==> config.mk <==
export PLATFORM = asap7
export DESIGN_NAME = mem_port_arbiter
export DESIGN_NICKNAME = d
export VERILOG_FILES = /design/src/rtl/mem_arb_pkg.sv /design/src/rtl/mem_port_arbiter.sv
export SDC_FILE = /design/constraint.sdc
export NUM_CORES = 1
export LEC_CHECK = 0
export ABC_AREA = 1
export BUFFER_PORTS_ARGS = -buffer_cell BUFx4_ASAP7_75t_R
export CAP_MARGIN = 10
export CORE_UTILIZATION = 48
export CORNER = BC
export DETAILED_ROUTE_END_ITERATION = 10
export PLACE_DENSITY = 0.9
export SLEW_MARGIN = 10
export SYNTH_ARGS = -nofsm -noshare
export SYNTH_HDL_FRONTEND = slang
export SYNTH_SLANG_ARGS = --single-unit
==> constraint.sdc <==
# times in ps, capacitances in fF
create_clock -name clk_i -period 258 [get_ports clk_i]
set_clock_uncertainty 10 [all_clocks]
set_input_delay 12.9 -clock clk_i [delete_from_list [all_inputs] [get_ports clk_i]]
set_output_delay 12.9 -clock clk_i [all_outputs]
set_load 0.5 [all_outputs]
==> src/rtl/mem_arb_pkg.sv <==
// Shared types and constants for the two-requester memory port arbiter.
//   arb_state_e : arbiter FSM states (IDLE, BUSY_I, BUSY_D)
//   grant_e     : which requester was served last (GRANT_I, GRANT_D)
//   BE_WIDTH    : byte-enable width for the default data width
//   BE_ALL_ONES : full-word byte enable, used for instruction fetches
package mem_arb_pkg;

   typedef enum logic [1:0] {
      IDLE,
      BUSY_I,
      BUSY_D
   } arb_state_e;

   typedef enum logic {
      GRANT_I,
      GRANT_D
   } grant_e;

   localparam int unsigned MEM_ADDR_WIDTH_DEF = 32;
   localparam int unsigned MEM_DATA_WIDTH_DEF = 32;
   localparam int unsigned BE_WIDTH           = MEM_DATA_WIDTH_DEF / 8;
   localparam logic [BE_WIDTH-1:0] BE_ALL_ONES = '1;

endpackage

==> src/rtl/mem_port_arbiter.sv <==
// mem_port_arbiter: shares one single-ported memory between the instruction
// fetch requester (imem_*) and the load/store requester (dmem_*).
// Round-robin between the two; the granted request is registered onto the
// mem_* port and held until mem_ack_i. One transaction outstanding at a time.
//
// Ports:
//   clk_i, rst_i                  clock, synchronous active-high reset
//   imem_req_i/addr_i             fetch request (held until imem_ack_o)
//   imem_ack_o/rdata_o            fetch completion pulse and data
//   dmem_req_i/we_i/addr_i/
//   wdata_i/be_i                  load/store request (held until dmem_ack_o)
//   dmem_ack_o/rdata_o            load/store completion pulse and data
//   mem_req_o/we_o/addr_o/
//   wdata_o/be_o                  registered memory request
//   mem_ack_i/rdata_i             memory completion and read data
module mem_port_arbiter
   import mem_arb_pkg::*;
#(
   parameter int unsigned MEM_ADDR_WIDTH = MEM_ADDR_WIDTH_DEF,
   parameter int unsigned MEM_DATA_WIDTH = MEM_DATA_WIDTH_DEF
) (
   input  logic                        clk_i,
   input  logic                        rst_i,
   input  logic                        imem_req_i,
   input  logic [MEM_ADDR_WIDTH-1:0]   imem_addr_i,
   output logic                        imem_ack_o,
   output logic [MEM_DATA_WIDTH-1:0]   imem_rdata_o,
   input  logic                        dmem_req_i,
   input  logic                        dmem_we_i,
   input  logic [MEM_ADDR_WIDTH-1:0]   dmem_addr_i,
   input  logic [MEM_DATA_WIDTH-1:0]   dmem_wdata_i,
   input  logic [MEM_DATA_WIDTH/8-1:0] dmem_be_i,
   output logic                        dmem_ack_o,
   output logic [MEM_DATA_WIDTH-1:0]   dmem_rdata_o,
   output logic                        mem_req_o,
   output logic                        mem_we_o,
   output logic [MEM_ADDR_WIDTH-1:0]   mem_addr_o,
   output logic [MEM_DATA_WIDTH-1:0]   mem_wdata_o,
   output logic [MEM_DATA_WIDTH/8-1:0] mem_be_o,
   input  logic                        mem_ack_i,
   input  logic [MEM_DATA_WIDTH-1:0]   mem_rdata_i
);

   localparam int unsigned BE_W = MEM_DATA_WIDTH / 8;

   arb_state_e                state_q, state_d;
   grant_e                    last_grant_q, last_grant_d;
   logic                      mem_we_q, mem_we_d;
   logic [MEM_ADDR_WIDTH-1:0] mem_addr_q, mem_addr_d;
   logic [MEM_DATA_WIDTH-1:0] mem_wdata_q, mem_wdata_d;
   logic [BE_W-1:0]           mem_be_q, mem_be_d;
   logic                      take_i, take_d;

   // Grant decision. A requester is only sampled in IDLE or at the ack edge
   // of the *other* side, so the same side can never be served twice without
   // passing through IDLE.
   always_comb begin
      state_d      = state_q;
      last_grant_d = last_grant_q;
      mem_we_d     = mem_we_q;
      mem_addr_d   = mem_addr_q;
      mem_wdata_d  = mem_wdata_q;
      mem_be_d     = mem_be_q;
      take_i       = 1'b0;
      take_d       = 1'b0;

      unique case (state_q)
         IDLE: begin
            // Tie goes to whichever side was not served last.
            if (imem_req_i && (!dmem_req_i || (last_grant_q == GRANT_D))) begin
               take_i = 1'b1;
            end else if (dmem_req_i) begin
               take_d = 1'b1;
            end
         end
         BUSY_I: begin
            if (mem_ack_i) begin
               last_grant_d = GRANT_I;
               take_d       = dmem_req_i;
               state_d      = IDLE;
            end
         end
         BUSY_D: begin
            if (mem_ack_i) begin
               last_grant_d = GRANT_D;
               take_i       = imem_req_i;
               state_d      = IDLE;
            end
         end
         default: begin
            state_d = IDLE;
         end
      endcase

      if (take_i) begin
         state_d     = BUSY_I;
         mem_we_d    = 1'b0;
         mem_addr_d  = imem_addr_i;
         mem_wdata_d = '0;
         mem_be_d    = '1;
      end
      if (take_d) begin
         state_d     = BUSY_D;
         mem_we_d    = dmem_we_i;
         mem_addr_d  = dmem_addr_i;
         mem_wdata_d = dmem_wdata_i;
         mem_be_d    = dmem_be_i;
      end
   end

   always_ff @(posedge clk_i) begin
      if (rst_i) begin
         state_q      <= IDLE;
         last_grant_q <= GRANT_D;
         mem_we_q     <= 1'b0;
         mem_addr_q   <= '0;
         mem_wdata_q  <= '0;
         mem_be_q     <= '0;
      end else begin
         state_q      <= state_d;
         last_grant_q <= last_grant_d;
         mem_we_q     <= mem_we_d;
         mem_addr_q   <= mem_addr_d;
         mem_wdata_q  <= mem_wdata_d;
         mem_be_q     <= mem_be_d;
      end
   end

   assign mem_req_o    = (state_q == BUSY_I) || (state_q == BUSY_D);
   assign mem_we_o     = mem_we_q;
   assign mem_addr_o   = mem_addr_q;
   assign mem_wdata_o  = mem_wdata_q;
   assign mem_be_o     = mem_be_q;

   // Response path is purely combinational; acks are steered by the state.
   assign imem_ack_o   = mem_ack_i && (state_q == BUSY_I);
   assign dmem_ack_o   = mem_ack_i && (state_q == BUSY_D);
   assign imem_rdata_o = mem_rdata_i;
   assign dmem_rdata_o = mem_rdata_i;

endmodule

After elaboration in Yosys (flattened, before gate mapping)
Index checks and enable logic that the tools add are counted.

cells by class
  reduce and logical (&&, ||, !) cells = 14
  mux-type cells = 22
  eq/ne operators = 8

operators with widths
  cell                                                   count
  two-way mux 32 bit                                     4
  two-way mux 1 bit                                      9
  two-way mux 4 bit                                      2
  two-way mux 2 bit                                      3
  inequality test 2 bit, second input constant           3
  one-hot mux 1 bit (2 select lines)                     3
  inequality test 4 x 1 -> 1 bit, second input constant  1
  one-hot mux 2 bit (2 select lines)                     1
  AND reduction 2 bit                                    2
  nonzero test 2 bit                                     2
  OR reduction 2 bit                                     2
  logical AND 1 bit                                      3
  inequality test 3 x 1 -> 1 bit, second input constant  1
  inequality test 3 bit, second input constant           1
  AND reduction 3 bit                                    1
  == test 2 x 1 -> 1 bit, second input constant          1
  == test 2 bit, second input constant                   1
  zero test 2 bit                                        1
  logical OR 1 bit                                       2
  zero test 1 bit                                        1

word-level totals
  output and inout bits = 136
  bits of input ports = 138
  word-level logic and storage cells = 51
  bits in registers = 72

Logic depth before layout (Yosys ltp)
Gate-level depths: netlist of the first run.

  word-level depth = 7
  depth in mapped cells = 9
  mapped depth without buffers = 7

Least setup slack after synthesis of the first run
No wires, ideal clock.

  path type = flip-flop to flip-flop
  start point = reg state_q[1]
  end point = reg mem_wdata_q[20] (netlist: mem_wdata_o[20])
  clock period less this slack = 193.2 ps
  slack = 64.8 ps
  arrival = 169.3 ps
  setup time = 13.9 ps
  buffers on the path = 3
  data required time = 234.1 ps
  cell stages (with the launch flop) = 10
  cell sequence = DFFHQNx1 INVx1 NAND2x1 NOR2x1 AOI21x1 BUFx6f BUFx6f BUFx6f NAND3x1 AOI21x1

between the ends
  cells in the longest elaborated chain, start to end = 3
  elaborated cells between the ends (all ways) = 7
  classes of those cells = eq/ne: 2; mux: 3; reduce/logical: 2

RTL lines
  item                                                             RTL line                 RTL
  start, declared                                                  mem_port_arbiter.sv:46   arb_state_e state_q, state_d;
  start signal, assigned                                           mem_port_arbiter.sv:120  state_q <= state_d;
  == test 2 x 1 -> 1 bit, or another cell as far along             mem_port_arbiter.sv:67   unique case (state_q)
  one-hot mux 1 bit (2 select lines)                               mem_port_arbiter.sv:67
  two-way mux 32 bit / nonzero test 2 bit (equally long branches)  -
  end signal, assigned                                             mem_port_arbiter.sv:124  mem_wdata_q <= mem_wdata_d;
  end, declared                                                    mem_port_arbiter.sv:50   logic [MEM_DATA_WIDTH-1:0] mem_wdata_q, mem_wdata_d;

Several ways; a longest one is shown, not always the timed one.
A chain may end at the register's enable or synchronous reset.

Final worst setup path of the first run
  start point = reg state_q[0]
  end point = reg mem_addr_q[31] (netlist: mem_addr_o[31])

between the ends
  cells in the longest elaborated chain, start to end = 3
  elaborated cells between the ends (all ways) = 7
  classes of those cells = eq/ne: 2; mux: 3; reduce/logical: 2

RTL lines
  item                                                             RTL line                 RTL
  == test 2 x 1 -> 1 bit, or another cell as far along             mem_port_arbiter.sv:67
  one-hot mux 1 bit (2 select lines)                               mem_port_arbiter.sv:67
  two-way mux 32 bit / nonzero test 2 bit (equally long branches)  -
  end signal, assigned                                             mem_port_arbiter.sv:123  mem_addr_q <= mem_addr_d;
  end, declared                                                    mem_port_arbiter.sv:49   logic [MEM_ADDR_WIDTH-1:0] mem_addr_q, mem_addr_d;

Several ways; a longest one is shown, not always the timed one.

==> results of run 1 <==
==> tightest hold or removal path: cells and delay by family <==
kind / cells / cell delay (ps)
buffers and inverters: 3 / 35
AND/OR/NAND/NOR: 2 / 17
AO/OA/AOI/OAI: 1 / 6
==> worst max path at each step <==
stage / startpoint / to / slack (ps) / depth (start not counted)
finish: state_q[0] / mem_addr_o[31] / 9 / 10
global route: state_q[0] / mem_addr_o[31] / 4 / 10
CTS: state_q[1] / mem_addr_o[18] / 26 / 10
detailed placement: state_q[1] / mem_wdata_o[18] / 44 / 8
global placement: state_q[1] / mem_wdata_o[18] / 47 / 8
floorplan: state_q[1] / mem_wdata_o[20] / 65 / 9
==> report_power, final <==
| part | switching [W] | leakage [nW] | internal [W] |
|---|---|---|---|
| clock network | 0.000161 | 1.49 | 0.000161 |
| registers | 0.0000121 | 11.7 | 0.000474 |
| logic | 0.000248 | 49.4 | 0.000269 |
==> state kept, by name, summed over array words and instances, names as in the netlist <==
| register | flops |
|---|---|
| mem_be_o | 4 |
| state_q | 2 |
| mem_addr_o | 32 |
| last_grant_q | 1 |
| mem_wdata_o | 32 |
| mem_we_o | 1 |
==> per-stage QoR <==
stage / instance area [um^2] / setup WS (ps) / instances / hold slack (ps)
global placement: 83.4 / 47.3 / 810 / 15.8
CTS: 97.6 / 26.0 / 995 / -14.4
detailed placement: 83.4 / 44.4 / 810 / 15.8
finish: 100 / 8.67 / 1035 / 1.88
floorplan: 69.6 / 64.8 / 634 / 8.01
global route: 100 / 3.91 / 1035 / 0.748
==> synthesized netlist by cell type <==
cell type,number,area (um^2)
AND2x2,1,0.0875
AOI21x1,69,8.05
BUFx12f,5,1.31
BUFx2,82,5.98
BUFx3,8,0.700
BUFx6f,3,0.437
DFFHQNx1,72,21.0
INVx1,171,7.48
INVx2,1,0.0583
NAND2x1,5,0.437
NAND2x2,2,0.292
NAND3x1,65,10.4
NOR2x1,108,9.45
NOR2x2,1,0.146
OA21x2,1,0.102
OAI21x1,6,0.700
OR2x2,34,2.97
==> final cells by class <==
cell class	instances	area [um^2]	area share, %
repair buffers	395	34.8	34.7
multi-input cells	292	32.7	32.5
flip-flops and latches	72	21.0	20.9
inverters	172	7.54	7.50
well taps	88	2.57	2.55
clock buffers	13	1.62	1.61
clock inverters	3	0.248	0.247
==> routing by layer <==
metal / share of wire, % / GRT usage (%) / vias up / wire length (um)
M1: - / - / 2392 / -
M7: 0 / 0 / - / 0
M3: 50 / 21.9 / 364 / 850
M4: 13 / 5.93 / 152 / 216
M2: 31 / 18.7 / 2933 / 524
M5: 6.2 / 3.57 / 39 / 105
M6: 0.29 / 0.463 / 0 / 5
==> cells by family after synthesis <==
kind of cell / after synthesis
buffers and inverters: 270
AO/OA/AOI/OAI: 76
flip-flops: 72
AND/OR/NAND/NOR: 216
==> reports/results.txt, run 1 <==
largest net degree at the start of global routing - 67
CP max-delay cell - DFFHQNx1
Layout area overhead - 44.3%
first-pass GRT wire length - 2600 um
DIE HEIGHT - 14.0 um
Max FO, Critical Path - 66
final number of hold-violating endpoints - 0
Starting Density - 48.9%
fillers - 585
Synth cell types - 17
clock sinks - 72
post-synthesis adder-cell area fraction - 0%
Vias - 5880
R2R cell count - 10
ANT nets after route - 0
FMAX - 4010 MHz
setup bufs post-CTS - 0
min Tclk post-route - 249 ps
H-tree depth - 3
hold depth - 6
main combinational cell family by area after synthesis - simple AND/OR/NAND/NOR gates
worst IR drop on VDD - 4.13 mV
Synth Register Bits - 72
RR Startpoint - state_q[0]
Core Util, Final - 70.5%
clock latency on the worst-skew pair - 47 ps
Crit. End Element - register
CP required - 293 ps
Cells after Synth - 634
I/O pin total - 274
status - complete, no violations
RSZ-0062 raised after global routing - false
TritonCTS clock tree - built
max incr delay on CP - 49 ps
share of layout cells above drive strength 1 - 47.6%
synth warn - 1
Tightest Hold Check Type - in -> reg
Die Span X - 14.0 um
Final setup viols - 0
CTS root buf - BUFx4
post-synthesis sequential area ratio - 30.2%
WHS Endpoint - mem_addr_o[23]
CP Buf/Inv Count - 4
row cnt - 44
Total GRT Usage - 10.3%
vias per cell - 5.68
simple-gate share of the synthesized area - 34.2%
CP arrival - 284 ps
gpl congestion - 0.546
Compound-Gate Fraction of Synth Area - 12.7%
critical-path cell list - INVx2 > NAND2x2 > NOR2x2 > OAI21x1 > BUFx24 > NOR2x1 > NOR2x1 > BUFx2 > AOI21x1 > BUFx2
min-delay src - imem_addr_i[23]
post-DP HPWL - 970 um
R2R Setup Slk - 9 ps
DIE AREA - 197 um^2
r2r endpoint - mem_addr_o[31]
synthesized area - 69.6 um^2
# diodes - 0
Period Utilization, post-route - 96.6%
Leakage - 62.6 nW
CTS Hold Bufs - 169
max-cap violation count - 0
Routed WL per cell - 1.64 um
Post-Syn Nets - 772
CP Class - reg -> reg
Startpoint Class - register
DR pass1 iterations - 4
Final Max Tran Viols - 0
Post-route DRC - 0
clk slew on worst S/H paths - 19 ps
Placeable Area - 142 um^2
power density over cell area - 13200 nW/um^2
nets@finish - 1080
GRT overflow - 0
mean post-synth cell area - 0.110 um^2
cts bufs inserted - 9
Slew @ Worst Pin - 102 ps
CTS resizes - 0
vias in the first global route - 5654
Starting DRT DRC Count - 77
final wirelength - 1700 um
Max-slew headroom - 68.1%
setup tns final - 0 ps
kind of cell adding the most delay to the critical path - buffers and inverters
commonest non-fill, non-tap cell in the layout - BUFx2
most frequent cells in the layout - 209 x BUFx2, 186 x BUFx4, 171 x INVx1
Pwr Total - 0.00133 W
Bufs on Longest Clock Path - 2
xor/xnor share of the synthesized area - 0%
PortBufs - 177
Power figures use the tool's default switching activity.
==> run 2: changes to the inputs <==
--- a/config.mk
+++ b/config.mk
@@ -5,13 +5,12 @@
 export SDC_FILE = /design/constraint.sdc
 export NUM_CORES = 1
 export LEC_CHECK = 0
-export ABC_AREA = 1
+export ABC_AREA = 0
 export BUFFER_PORTS_ARGS = -buffer_cell BUFx4_ASAP7_75t_R
-export CAP_MARGIN = 10
-export CORE_UTILIZATION = 48
+export CORE_UTILIZATION = 45
 export CORNER = BC
 export DETAILED_ROUTE_END_ITERATION = 10
-export PLACE_DENSITY = 0.9
+export PLACE_DENSITY = 0.89
 export SLEW_MARGIN = 10
 export SYNTH_ARGS = -nofsm -noshare
 export SYNTH_HDL_FRONTEND = slang
==> constraint.sdc (replaced) <==
# times in ps, capacitances in fF
create_clock -name clk_i -period 253 [get_ports clk_i]
set_clock_uncertainty 10 [all_clocks]
set_input_delay 12.65 -clock clk_i [delete_from_list [all_inputs] [get_ports clk_i]]
set_output_delay 12.65 -clock clk_i [all_outputs]
set_load 0.5 [all_outputs]
==> reports/results.txt, run 2 <==
status - complete, no violations
clock latency on the worst-skew pair - 45 ps
Vias - 5186
Post-Syn Nets - 610
Period Utilization, post-route - 87.0%
post-place setup slack - 30.4 ps
RR Startpoint - state_q[1]
Max-slew headroom - 75.3%
# diodes - 0
most frequent cells after synthesis - 89 x BUFx2, 82 x INVx1, 72 x DFFHQNx1, 35 x AND3x1, 35 x OA211x2
Placeable Area - 119 um^2
CP Class - reg -> reg
Slew @ Worst Pin - 79.0 ps
gr busiest metal - M3
Synth Register Bits - 72
Post-route DRC - 0
min Tclk post-route - 220 ps
cts bufs inserted - 9
ANT nets after route - 0
final number of hold-violating endpoints - 0
CTS root buf - BUFx4
H-tree depth - 3
FMAX - 4550 MHz
Async SR Flop Fraction - 0%
largest net degree at the start of global routing - 41
Starting DRT DRC Count - 118
max-cap violation count - 0
share of layout cells above drive strength 1 - 58.6%
power density over cell area - 15200 nW/um^2
worst IR drop on VDD - 7.35 mV
GR M2 Demand/Resource - 19.7%
synth warn - 1
RSZ-0062 raised after global routing - false
Startpoint Class - register
Total GRT Usage - 10.8%
post-synthesis sequential area ratio - 38.1%
Setup WS post-layout - 33.0 ps
Tightest Hold Check Type - in -> reg
TritonCTS clock tree - built
Max FO, Critical Path - 34
DIE AREA - 171 um^2
Starting Density - 46.4%
Final Non-Filler Cells - 798
Die Span X - 13.1 um
Core Util, Final - 68.6%
top cell type's share of synthesized area - 38.1%
Layout area overhead - 47.8%
placed cells - 643
first-pass GRT wire length - 2390 um
most common cell in the netlist - BUFx2
Bufs on Longest Clock Path - 2
Final Max Tran Viols - 0
Routed WL per cell - 1.94 um
gpl congestion - 0.535
Final setup viols - 0
crit path launch - state_q[1]
clock sinks - 72
ys flop type - DFFHQNx1
M3 GRT Util - 22.9%
Synth area leader - DFFHQNx1
vias per cell - 6.50
Synth cell types - 20
synthesized area - 55.2 um^2
nets@finish - 852
commonest non-fill, non-tap cell in the layout - BUFx4
critical-path cell list - OA211x2 > BUFx3 > NAND2x1 > BUFx3 > OA211x2
clk slew on worst S/H paths - 16 ps
row cnt - 40
I/O pin total - 274
CP max-delay cell - DFFHQNx1
Crit. End Element - register
setup bufs post-CTS - 0
GRT overflow - 0
DR pass1 iterations - 4
mean post-synth cell area - 0.117 um^2
Pwr Total - 0.00124 W
DIE HEIGHT - 13.1 um
most frequent cells in the layout - 186 x BUFx4, 140 x BUFx2, 82 x INVx1
post-DP HPWL - 997 um
M4 Use GR - 5.10%
CP required - 282 ps
CP arrival - 249 ps
final wirelength - 1550 um
Leakage - 52.4 nW
setup tns final - 0 ps
leading post-synthesis cells by cell area - DFFHQNx1 38%, BUFx2 12%, OA211x2 7.4%
PortBufs - 177
Cells after Synth - 472
vias in the first global route - 5176
max incr delay on CP - 53 ps
min-delay src - dmem_wdata_i[10]
==> run 2: changes by cell type after synthesis, moves of 35 or more <==
cell / delta
NOR2x1: -107
NAND3x1: -64
INVx1: -89
OA211x2: +35
AOI21x1: -36
AND3x1: +35
==> run 2: through the flow <==
step	area, um^2	hold WS [ps]
global route	81.6	0.979
floorplan	55.2	8.62
CTS	81.1	-12.1
finish	81.6	2.64
global placement	69.3	15.3
detailed placement	69.3	15.3
==> run 2: metal layers <==
layer / wire length, um / vias up
M1: - / 2009
M2: 470 / 2578
M3: 759 / 413
M4: 211 / 156
M5: 100 / 30
M6: 4 / 0
M7: 0 / -
==> run 2: final cells by class <==
type,count,area [um^2]
Timing Repair Buffer,333,30.0
Inverter,82,3.59
Clock buffer,15,2.06
Multi-Input combinational cell,216,22.6
Fill cell,496,37.4
Sequential cell,72,21.0
Tap cell,80,2.33
==> run 2: final timing paths <==
check | to | slack (ps) | cells past startpoint
worst min register to register | mem_be_o[1] | 43 | 2
worst max register to register | mem_addr_o[4] | 33 | 5
worst min-delay path | mem_wdata_o[10] | 3 | 4
worst max-delay path | mem_addr_o[4] | 33 | 5
==> run 2: power by group <==
| part | leakage (nW) | internal (W) | switching, W |
|---|---|---|---|
| Combinational | 39.0 | 0.000246 | 0.000141 |
| Sequential | 11.6 | 0.000481 | 0.0000245 |
| Clock | 1.72 | 0.000202 | 0.000148 |
| Total | 52.4 | 0.000929 | 0.000313 |
==> run 2: cell families (layout without fill, tap and decap cells) <==
logic type | count (synthesis) | in the layout | share of synthesized area, %
buffers and inverters | 184 | 430 | 21.3
AO/OA/AOI/OAI | 109 | 109 | 23.4
AND/OR/NAND/NOR | 106 | 106 | 16.9
flip-flops | 72 | 72 | 38.1
XOR/XNOR | 1 | 1 | 0.291
==> run 2: what timing repair did <==
item	CTS	global route
hold buffers	133	7
endpoints found under the setup margin	0	0
hold endpoints to repair	72	4
gates resized for setup	0	0
==> run 2: worst max-delay path: cells and delay by family, from the launching register on <==
family / cells / cell delay (ps)
compound gates: 2 / 67
buf+inv: 2 / 59
flops: 1 / 53
simple gates: 1 / 14
==> run 3: changes to the inputs <==
--- a/config.mk
+++ b/config.mk
@@ -7,10 +7,10 @@
 export LEC_CHECK = 0
 export ABC_AREA = 0
 export BUFFER_PORTS_ARGS = -buffer_cell BUFx4_ASAP7_75t_R
-export CORE_UTILIZATION = 45
+export CORE_UTILIZATION = 40
 export CORNER = BC
 export DETAILED_ROUTE_END_ITERATION = 10
-export PLACE_DENSITY = 0.89
+export PLACE_DENSITY = 0.82
 export SLEW_MARGIN = 10
 export SYNTH_ARGS = -nofsm -noshare
 export SYNTH_HDL_FRONTEND = slang
==> reports/results.txt, run 3 (synthesis gave the netlist of run 2 again) <==
status - complete, no violations
Leakage - 52.8 nW
power density over cell area - 15600 nW/um^2
M3 GRT Util - 19.5%
RR Startpoint - state_q[1]
Die Span X - 13.7 um
# diodes - 0
H-tree depth - 3
Core Util, Final - 60.4%
kind of cell adding the most delay to the critical path - compound AO/OA/AOI/OAI gates
share of layout cells above drive strength 1 - 58.8%
largest net degree at the start of global routing - 37
TritonCTS clock tree - built
GR M2 Demand/Resource - 18.9%
Startpoint Class - register
DIE AREA - 189 um^2
Final Max Tran Viols - 0
Placed Area - 69.6 um^2
Period Utilization, post-route - 85.5%
FMAX - 4620 MHz
vias in the first global route - 5059
Tightest Hold Check Type - in -> reg
CP Buf/Inv Count - 2
Vias - 5139
CP required - 283 ps
setup tns final - 0 ps
Post-route DRC - 0
cts bufs inserted - 9
vias per cell - 6.37
most frequent cells in the layout - 186 x BUFx4, 141 x BUFx2, 82 x INVx1
R2R cell count - 5
Max FO, Critical Path - 34
Starting Density - 40.6%
FF+latch area - 21.0 um^2
M3 routed WL - 735 um
nets@finish - 854
PortBufs - 177
Bufs on Longest Clock Path - 2
ANT nets after route - 0
I/O pin total - 274
gr busiest metal - M3
CTS resizes - 0
post-DP HPWL - 999 um
Finished Cell Area - 82.2 um^2
R2R Setup Slk - 37 ps
WHS Endpoint - mem_addr_o[10]
clk slew on worst S/H paths - 19 ps
Crit path depth - 5
Final setup viols - 0
RSZ-0062 raised after global routing - false
M4 Use GR - 5.39%
max-cap violation count - 0
Slew @ Worst Pin - 71.2 ps
M2 Wirelength - 503 um
Routed WL per cell - 1.92 um
DR pass1 iterations - 4
GRT overflow - 0
gpl congestion - 0.572
Total GRT Usage - 9.79%
min Tclk post-route - 216 ps
DIE HEIGHT - 13.7 um
Max-slew headroom - 77.7%
critical-path cell list - OA211x2 > BUFx3 > NAND2x1 > BUFx3 > OA211x2
r2r endpoint - mem_addr_o[5]
M4 WL - 221 um
commonest non-fill, non-tap cell in the layout - BUFx4
hold depth - 4
first-pass GRT wire length - 2420 um
max incr delay on CP - 49 ps
Crit. End Element - register
fillers - 578
clock latency on the worst-skew pair - 46 ps
min-delay src - dmem_addr_i[10]
CP arrival - 246 ps
Layout area overhead - 48.9%
CP max-delay cell - DFFHQNx1
final wirelength - 1550 um
final number of hold-violating endpoints - 0
CP Class - reg -> reg
row cnt - 43
Starting DRT DRC Count - 129
area of the multi-input gates - 22.6 um^2
CTS root buf - BUFx4
clock sinks - 72
Placeable Area - 136 um^2
worst IR drop on VDD - 5.46 mV
hold slack - 3.40 ps
[run 3: cell types whose count changed in the layout (fill, tap and decap cells not counted), sizes merged]
cell | before | now
INV | 82 | 84
BUF | 348 | 349
[run 3: worst max-delay path by stage]
| stage | start | to | slack [ps] |
|---|---|---|---|
| after global placement | state_q[1] | mem_addr_o[29] | 37 |
| after detailed placement | state_q[0] | mem_addr_o[8] | 35 |
| final | state_q[1] | mem_addr_o[5] | 37 |
| after CTS | state_q[1] | mem_addr_o[15] | 38 |
| after floorplan | state_q[1] | mem_addr_o[10] | 45 |
| after global routing | state_q[0] | mem_addr_o[27] | 31 |
[run 3: worst register-to-register path: cells and delay by family, from the launching register on]
family | cells | stage delay (ps)
AO/OA/AOI/OAI | 2 | 81
buffers and inverters | 2 | 55
flip-flops | 1 | 49
AND/OR/NAND/NOR | 1 | 16
[run 3: metal layers]
layer | share of wire [%] | up-vias
M1 | - | 2014
M2 | 32 | 2548
M3 | 47 | 407
M4 | 14 | 128
M5 | 5.2 | 42
M6 | 0.45 | 0
M7 | 0 | -
[run 3: per-stage QoR]
| stage | worst slack (ps) | total power [W] | cells |
|---|---|---|---|
| after floorplan | 45.3 | 0.000741 | 472 |
| after global placement | 37.1 | 0.000852 | 650 |
| after detailed placement | 34.8 | 0.000857 | 650 |
| after CTS | 38.0 | 0.00128 | 801 |
| after global routing | 31.3 | 0.00132 | 807 |
| final | 36.7 | 0.00128 | 807 |
[run 3: area by class of cell]
type / count / share of cell area [%]
well taps: 86 / 3.05
repair buffers: 335 / 36.7
clock buffers: 14 / 2.64
clock inverters: 2 / 0.177
inverters: 82 / 4.37
flip-flops and latches: 72 / 25.6
multi-input cells: 216 / 27.5
[run 3: power breakdown]
| group | internal (W) | total (W) | switching (W) |
|---|---|---|---|
| Clock | 0.000230 | 0.000388 | 0.000157 |
| Combinational | 0.000247 | 0.000389 | 0.000142 |
| Sequential | 0.000480 | 0.000506 | 0.0000253 |
| Total | 0.000958 | 0.00128 | 0.000324 |
[run 3: timing repair]
action,4_1_cts,5_1_grt
setup buffers,0,0
endpoints found under the setup margin,0,0
hold buffers,135,6
endpoints found under the hold margin,72,3
